==> config.mk <==
export PLATFORM = ihp-sg13g2
export DESIGN_NAME = mult_wb_merge_flat
export DESIGN_NICKNAME = d
export VERILOG_FILES = /design/src/rtl/mult_wb_merge_if.sv /design/src/rtl/mult_wb_merge.sv /design/src/flat_wrapper.sv
export SDC_FILE = /design/constraint.sdc
export NUM_CORES = 1
export LEC_CHECK = 0
export ABC_AREA = 1
export BUFFER_PORTS_ARGS = -buffer_cell sg13g2_buf_2
export CORE_UTILIZATION = 54
export CTS_CLUSTER_DIAMETER = 80
export CTS_CLUSTER_SIZE = 4
export DETAILED_ROUTE_END_ITERATION = 12
export PLACE_DENSITY = 0.79
export SLEW_MARGIN = 20
export SYNTH_ARGS = -nofsm -noshare
export SYNTH_HDL_FRONTEND = slang
export SYNTH_SLANG_ARGS = --single-unit
==> constraint.sdc <==
create_clock -name clk -period 1.43 [get_ports clk]
set_input_delay 0.3575 -clock clk [delete_from_list [all_inputs] [get_ports clk]]
set_output_delay 0.3575 -clock clk [all_outputs]
set_load 0.02 [all_outputs]
==> src/rtl/mult_wb_merge_if.sv <==
// Signal bundle between the M4 multiply stage, main writeback, decode query
// and the shared register-file write port.
interface mult_wb_merge_if #(
   parameter int DATA_W = 32,
   parameter int ADDR_W = 5,
   parameter int DEPTH  = 4
);
   localparam int CW = $clog2(DEPTH) + 1;

   logic              mult_valid;
   logic [ADDR_W-1:0] mult_dst;
   logic [DATA_W-1:0] mult_result;
   logic              mult_overflow;
   logic              wb_regwrite;
   logic [ADDR_W-1:0] wb_dst;
   logic [DATA_W-1:0] wb_data;
   logic [ADDR_W-1:0] q_addr;
   logic              rf_we;
   logic [ADDR_W-1:0] rf_waddr;
   logic [DATA_W-1:0] rf_wdata;
   logic              rf_src_mult;
   logic              mult_stall;
   logic              mult_exc;
   logic              lost_err;
   logic              pend_hit;
   logic [CW-1:0]     count;

   modport master (
      output mult_valid, mult_dst, mult_result, mult_overflow,
             wb_regwrite, wb_dst, wb_data, q_addr,
      input  rf_we, rf_waddr, rf_wdata, rf_src_mult,
             mult_stall, mult_exc, lost_err, pend_hit, count
   );

   modport slave (
      input  mult_valid, mult_dst, mult_result, mult_overflow,
             wb_regwrite, wb_dst, wb_data, q_addr,
      output rf_we, rf_waddr, rf_wdata, rf_src_mult,
             mult_stall, mult_exc, lost_err, pend_hit, count
   );
endinterface

==> src/rtl/mult_wb_merge.sv <==
// Merges M4 multiply results onto the single register-file write port behind
// main-pipeline writeback, buffering in an in-order FIFO with kill/skip support.
module mult_wb_merge #(
   parameter int DATA_W = 32,
   parameter int ADDR_W = 5,
   parameter int DEPTH  = 4
) (
   input logic           clk,
   input logic           reset,
   mult_wb_merge_if.slave bus
);
   localparam int AW = $clog2(DEPTH);
   localparam int CW = AW + 1;
   localparam logic [CW-1:0] FULL_C  = CW'(DEPTH);
   localparam logic [CW-1:0] STALL_C = CW'(DEPTH - 1);

   logic [DEPTH-1:0]  valid_q, valid_d;
   logic [ADDR_W-1:0] dst_q  [DEPTH];
   logic [DATA_W-1:0] data_q [DEPTH];
   logic [AW-1:0]     rd_ptr_q, rd_ptr_d;
   logic [AW-1:0]     wr_ptr_q, wr_ptr_d;
   logic [CW-1:0]     count_q, count_d;
   logic              rf_we_q, rf_we_d;
   logic [ADDR_W-1:0] rf_waddr_q, rf_waddr_d;
   logic [DATA_W-1:0] rf_wdata_q, rf_wdata_d;
   logic              rf_src_q, rf_src_d;
   logic              exc_q, exc_d;
   logic              lost_q, lost_d;

   logic wb_act, live, arr, empty, full, push, pop, hit;

   always_comb begin
      wb_act = bus.wb_regwrite && (bus.wb_dst != '0);
      live   = bus.mult_valid && !bus.mult_overflow && (bus.mult_dst != '0);
      arr    = live && !(wb_act && (bus.mult_dst == bus.wb_dst));
      empty  = (count_q == '0);
      full   = (count_q == FULL_C);

      valid_d    = valid_q;
      rd_ptr_d   = rd_ptr_q;
      wr_ptr_d   = wr_ptr_q;
      count_d    = count_q;
      rf_we_d    = 1'b0;
      rf_waddr_d = rf_waddr_q;
      rf_wdata_d = rf_wdata_q;
      rf_src_d   = rf_src_q;
      push       = 1'b0;
      pop        = 1'b0;

      if (wb_act) begin
         // Main write is younger: any buffered result for the same register is stale.
         for (int unsigned i = 0; i < DEPTH; i++) begin
            if (valid_q[i] && (dst_q[i] == bus.wb_dst)) valid_d[i] = 1'b0;
         end
         rf_we_d    = 1'b1;
         rf_waddr_d = bus.wb_dst;
         rf_wdata_d = bus.wb_data;
         rf_src_d   = 1'b0;
         push       = arr && !full;
      end else if (!empty) begin
         pop = 1'b1;
         if (valid_q[rd_ptr_q]) begin
            rf_we_d    = 1'b1;
            rf_waddr_d = dst_q[rd_ptr_q];
            rf_wdata_d = data_q[rd_ptr_q];
            rf_src_d   = 1'b1;
         end
         push = arr;
      end else if (arr) begin
         rf_we_d    = 1'b1;
         rf_waddr_d = bus.mult_dst;
         rf_wdata_d = bus.mult_result;
         rf_src_d   = 1'b1;
      end

      // Pop clears before push sets so a full FIFO can recycle the head slot.
      if (pop) begin
         valid_d[rd_ptr_q] = 1'b0;
         rd_ptr_d          = rd_ptr_q + 1'b1;
      end
      if (push) begin
         valid_d[wr_ptr_q] = 1'b1;
         wr_ptr_d          = wr_ptr_q + 1'b1;
      end
      if (push && !pop)      count_d = count_q + 1'b1;
      else if (pop && !push) count_d = count_q - 1'b1;

      exc_d  = bus.mult_valid && bus.mult_overflow;
      lost_d = lost_q || (arr && full && !pop);
   end

   always_comb begin
      hit = 1'b0;
      for (int unsigned i = 0; i < DEPTH; i++) begin
         if (valid_q[i] && (dst_q[i] == bus.q_addr)) hit = 1'b1;
      end
      if (live && (bus.mult_dst == bus.q_addr)) hit = 1'b1;
      if (bus.q_addr == '0) hit = 1'b0;
   end

   always_ff @(posedge clk) begin
      if (reset) begin
         valid_q    <= '0;
         rd_ptr_q   <= '0;
         wr_ptr_q   <= '0;
         count_q    <= '0;
         rf_we_q    <= 1'b0;
         rf_waddr_q <= '0;
         rf_wdata_q <= '0;
         rf_src_q   <= 1'b0;
         exc_q      <= 1'b0;
         lost_q     <= 1'b0;
      end else begin
         valid_q    <= valid_d;
         rd_ptr_q   <= rd_ptr_d;
         wr_ptr_q   <= wr_ptr_d;
         count_q    <= count_d;
         rf_we_q    <= rf_we_d;
         rf_waddr_q <= rf_waddr_d;
         rf_wdata_q <= rf_wdata_d;
         rf_src_q   <= rf_src_d;
         exc_q      <= exc_d;
         lost_q     <= lost_d;
      end
   end

   // Payload storage needs no reset; occupancy is tracked by valid_q.
   always_ff @(posedge clk) begin
      if (push && !reset) begin
         dst_q[wr_ptr_q]  <= bus.mult_dst;
         data_q[wr_ptr_q] <= bus.mult_result;
      end
   end

   assign bus.rf_we       = rf_we_q;
   assign bus.rf_waddr    = rf_waddr_q;
   assign bus.rf_wdata    = rf_wdata_q;
   assign bus.rf_src_mult = rf_src_q;
   assign bus.mult_exc    = exc_q;
   assign bus.lost_err    = lost_q;
   assign bus.count       = count_q;
   assign bus.mult_stall  = (count_q >= STALL_C);
   assign bus.pend_hit    = hit;
endmodule

==> src/flat_wrapper.sv <==
// flat-port wrapper written by rule: the top's interface ports become plain ports
module mult_wb_merge_flat 
#(
   parameter int DATA_W = 32,
   parameter int ADDR_W = 5,
   parameter int DEPTH  = 4
)
  (clk, reset, bus_mult_valid, bus_mult_dst, bus_mult_result, bus_mult_overflow, bus_wb_regwrite, bus_wb_dst, bus_wb_data, bus_q_addr, bus_rf_we, bus_rf_waddr, bus_rf_wdata, bus_rf_src_mult, bus_mult_stall, bus_mult_exc, bus_lost_err, bus_pend_hit, bus_count);
  mult_wb_merge_if #(.DATA_W(DATA_W), .ADDR_W(ADDR_W), .DEPTH(DEPTH)) bus_i ();
  input logic clk;
  input logic reset;
  input wire logic [$bits(bus_i.mult_valid)-1:0] bus_mult_valid;
  input wire logic [$bits(bus_i.mult_dst)-1:0] bus_mult_dst;
  input wire logic [$bits(bus_i.mult_result)-1:0] bus_mult_result;
  input wire logic [$bits(bus_i.mult_overflow)-1:0] bus_mult_overflow;
  input wire logic [$bits(bus_i.wb_regwrite)-1:0] bus_wb_regwrite;
  input wire logic [$bits(bus_i.wb_dst)-1:0] bus_wb_dst;
  input wire logic [$bits(bus_i.wb_data)-1:0] bus_wb_data;
  input wire logic [$bits(bus_i.q_addr)-1:0] bus_q_addr;
  output wire logic [$bits(bus_i.rf_we)-1:0] bus_rf_we;
  output wire logic [$bits(bus_i.rf_waddr)-1:0] bus_rf_waddr;
  output wire logic [$bits(bus_i.rf_wdata)-1:0] bus_rf_wdata;
  output wire logic [$bits(bus_i.rf_src_mult)-1:0] bus_rf_src_mult;
  output wire logic [$bits(bus_i.mult_stall)-1:0] bus_mult_stall;
  output wire logic [$bits(bus_i.mult_exc)-1:0] bus_mult_exc;
  output wire logic [$bits(bus_i.lost_err)-1:0] bus_lost_err;
  output wire logic [$bits(bus_i.pend_hit)-1:0] bus_pend_hit;
  output wire logic [$bits(bus_i.count)-1:0] bus_count;
  assign bus_i.mult_valid = bus_mult_valid;
  assign bus_i.mult_dst = bus_mult_dst;
  assign bus_i.mult_result = bus_mult_result;
  assign bus_i.mult_overflow = bus_mult_overflow;
  assign bus_i.wb_regwrite = bus_wb_regwrite;
  assign bus_i.wb_dst = bus_wb_dst;
  assign bus_i.wb_data = bus_wb_data;
  assign bus_i.q_addr = bus_q_addr;
  assign bus_rf_we = bus_i.rf_we;
  assign bus_rf_waddr = bus_i.rf_waddr;
  assign bus_rf_wdata = bus_i.rf_wdata;
  assign bus_rf_src_mult = bus_i.rf_src_mult;
  assign bus_mult_stall = bus_i.mult_stall;
  assign bus_mult_exc = bus_i.mult_exc;
  assign bus_lost_err = bus_i.lost_err;
  assign bus_pend_hit = bus_i.pend_hit;
  assign bus_count = bus_i.count;
  mult_wb_merge #(.DATA_W(DATA_W), .ADDR_W(ADDR_W), .DEPTH(DEPTH)) u_core (.clk(clk), .reset(reset), .bus(bus_i));
endmodule
==> flow_summary_export.csv <==
group,metric,value,unit
hold_path,hp-start,"bus_mult_valid",
timing,fin_skew,11.04,ps
routing,drt-initial-drc-count,866,
yosys,synth-seq-cells,202,
routing,drt-wirelength-per-cell,26.45,um
critical_path,reg2reg_setup_slack,30,ps
routing,via_per_inst,5.999,
job,cap_violations,0,
clocking,cts_htree_levels,3,
timing,maxSlewViolCount,0,
yosys,synth-simple-area-share,30.74,%
cells_and_area,post-route-util,74.38,%
cells_and_area,fillCellCount,1591,
timing,layout_worst_path_cycle_share,106.3,%
timing,setup_violations,1,
routing,vias,11770,
power_and_ir_drop,power.density,764.9,nW/um^2
critical_path,r2r_end,"u_core.dst_q[2][0]$_DFFE_PP_",
timing,tightest_slew,279.7,ps
floorplanning,tap_cells,0,
grt,track_usage,12.21,%
timing,rsz0062_at_grt,"yes",
timing,drv_fanout,0,
yosys,yosys.area.top_type,"dfrbpq_1",
floorplanning,dieArea,54430,sq um
critical_path,required,1070,ps
clocking,clk_latency,330,ps
timing,hold_viol_final,0,
run_status,violations,"negative setup slack",
placed_design,routabilityCongestion,0.5074,
power_and_ir_drop,peakVddDrop,15120,uV
power_and_ir_drop,p_seq_share,43.7,%
placed_design,detailed_place_hpwl,37320,um
routing,ant_nets,0,
hold_path,hold_end,"u_core.bus.mult_exc$_SDFF_PP0_",
clocking,cts_root_buf,"buf_8",
yosys,synthXorXnorAreaFrac,2.461,%
grt,grt_pass1_vias,11320,
grt,grt_antenna_before_repair,0,
floorplanning,initial_core_util,54.63,%
power_and_ir_drop,leakage,881.5,nW
floorplanning,fp.dieH,233.3,um
grt,grt-ovfl-total,0,
routing,drt-total-wl,51900,um
hold_path,holdPathStages,2,
yosys,yosysMostFrequentCell,"nand2_1",
yosys,synth_comb_area_leader,"simple AND/OR/NAND/NOR gates",
yosys,syn_inst,1423,
clocking,cts_tree,"done",
run_status,status,"finished with violations",
placed_design,post-place-ws,-318.2,ps
yosys,ys_top_cells_by_area,"dfrbpq_1 (47%), nand2_1 (12%), nand4_1 (7.8%)",
critical_path,r2r.worst_path.cells,12,
yosys,ys_warn_count,1,
power_and_ir_drop,combPwrFrac,18.4,%
yosys,netlist_area,21240,sq um
cells_and_area,nets,2041,
placed_design,io_buffers,129,
power_and_ir_drop,power.internal,17.07,mW
timing,period_needed,1520,ps
power_and_ir_drop,p_sw,5.049,mW
timing,fin_hold_ws,208.8,ps
yosys,synth.top_cell.area_share,46.60,%
timing,relSlewSlack,88.84,%
grt,grt_pass1_wl,78890,um
clocking,clk_path_buf_depth,3,
critical_path,crit_type,"reg2out",
routing,first_pass_iters,5,
routing,remaining_drc_errors,0,
hold_path,hp-class,"in2reg",
floorplanning,fp.dieW,233.3,um
yosys,synth-compound-area-share,9.876,%
cells_and_area,drive_gt1_share,22.99,%
critical_path,endpoint_kind,"primary output",
critical_path,cp_max_fo,4,
grt,grt_max_degree,9,
floorplanning,io_pins,130,
clocking,path_clk_slew,20,ps
timing,setup_ws,-90.29,ps
yosys,synth_common_cells,"nand2_1 (357), dfrbpq_1 (202), nand4_1 (153)",
power_and_ir_drop,pwr-share-clk,38.0,%
floorplanning,core_area,38870,sq um
clocking,cts_sinks,202,
timing,setup_tns,-90.29,ps
floorplanning,rows,52,
yosys,ys_seq_area_share,46.60,%
critical_path,cp.arrival,1160,ps
cells_and_area,area_growth,36.15,%
critical_path,cp-start-kind,"flip-flop",
clocking,cts_buffers,60,
power_and_ir_drop,swShare,22.83,%
yosys,ys_types,33,
cells_and_area,antennaDiodeCount,0,
yosys,yosys-mux-area-fraction,2.820,%
yosys,synth_ff_type,"dfrbpq_1",
yosys,avgSynthCellArea,14.92,sq um
critical_path,worst_r2r_startpoint,"u_core.bus.count[2]$_SDFFE_PP0P_",
timing,fmax,657.8,MHz
==> sequential cells by signal, indices dropped and copies added (netlist names), named ones only <==
| register | cells |
|---|---|
| u_core.rd_ptr_q | 2 |
| u_core.bus.lost_err | 1 |
| u_core.data_q | 128 |
| u_core.dst_q | 20 |
| u_core.bus.count | 3 |
| u_core.bus.rf_we | 1 |
| u_core.bus.rf_waddr | 5 |
| u_core.bus.rf_src_mult | 1 |
| u_core.wr_ptr_q | 2 |
| u_core.bus.mult_exc | 1 |
| u_core.valid_q | 4 |
| u_core.bus.rf_wdata | 32 |
==> timing repair <==
action | CTS | global route
setup endpoints to repair | 174 | 181
hold buffers | 0 | 0
gates resized for setup | 42 | 66
setup buffers | 11 | 21
pin swaps | 11 | 18
endpoints found under the hold margin | 0 | 0
==> layout make-up <==
class	instances	area [sq um]	area share (%)
Tie cell	202	1466	5.071
Clock buffer	65	2752	9.520
Clock inverter	2	10.89	0.03765
Inverter	36	225.0	0.7782
Multi-Input combinational cell	1050	9916	34.30
Timing Repair Buffer	405	4614	15.96
Sequential cell	202	9928	34.34
==> worst max-delay path by stage <==
stage                                       from                                  end  slack, ps  cells after the start
finish              u_core.dst_q[2][3]$_DFFE_PP_                         bus_pend_hit        -90                      8
global placement                 bus_mult_dst[4]                         bus_pend_hit       -270                      7
detailed placement               bus_mult_dst[4]  u_core.bus.rf_wdata[9]$_SDFFE_PP0P_       -320                     11
global route        u_core.dst_q[2][3]$_DFFE_PP_                         bus_pend_hit       -190                      8
floorplan                          bus_wb_dst[1]       u_core.data_q[1][19]$_DFFE_PP_       -100                     14
CTS                              bus_mult_dst[0]                         bus_pend_hit        -70                      7
==> layout by cell type (no fill, tap or decap), drive strengths merged <==
cell / Yosys / layout
nand4: 153 / 153
inv: 36 / 38
tiehi: 1 / 202
a221oi: 5 / 5
dfrbpq: 202 / 202
a21o: 2 / 2
nor2b: 72 / 72
mux2: 33 / 33
buf: 134 / 470
a21oi: 151 / 151
a22oi: 9 / 9
nor3: 12 / 12
and3: 2 / 2
nand3: 20 / 20
xnor2: 17 / 17
nand2: 424 / 424
nor4: 4 / 4
o21ai: 58 / 58
xor2: 19 / 19
nor2: 61 / 61
and2: 4 / 4
nand2b: 4 / 4
==> layer usage <==
layer / up-vias / share of wire [%] / wire length [um] / global-route usage [%]
Metal1: 5863 / - / - / -
Metal3: 514 / 43 / 22240 / 18.53
Metal4: 10 / 6.0 / 3118 / 0.3608
Metal2: 5384 / 51 / 26510 / 31.34
Metal5: - / 0.064 / 33 / 0
==> per-stage QoR <==
stage | power [mW] | instances | instance area (sq um)
after detailed placement | 13.31 | 1866 | 25340
after CTS | 21.78 | 1944 | 28470
after floorplan | 11.89 | 1624 | 22960
after global placement | 13.17 | 1866 | 25340
after global routing | 22.82 | 1962 | 28910
final | 22.12 | 1962 | 28910
==> power by group through the flow <==
stage          registers, mW  logic (mW)  clock network [mW]
2_1_floorplan           9.63        2.26                   0
3_3_place_gp            9.63        3.54                   0
3_5_place_dp            9.67        3.64                   0
4_1_cts                 9.64        3.77                8.37
5_1_grt                 9.73        4.45                8.64
6_report                9.66        4.07                8.39
==> critical path: stages, from the launching register on <==
cell and delay (ps):
dfrbpq_2 210, inv_2 40, nor2_1 100, a21oi_2 60
nand2_2 50, nor3_2 30, a221oi_1 140, a21oi_1 90
buf_2 110
==> cell families after synthesis <==
| family | count (synthesis) |
|---|---|
| simple gates | 756 |
| compound gates | 225 |
| flops | 202 |
| buf+inv | 170 |
| xor+xnor | 36 |
| mux | 33 |
| other cells | 1 |
Note: power is estimated with default switching activity, not from simulation.
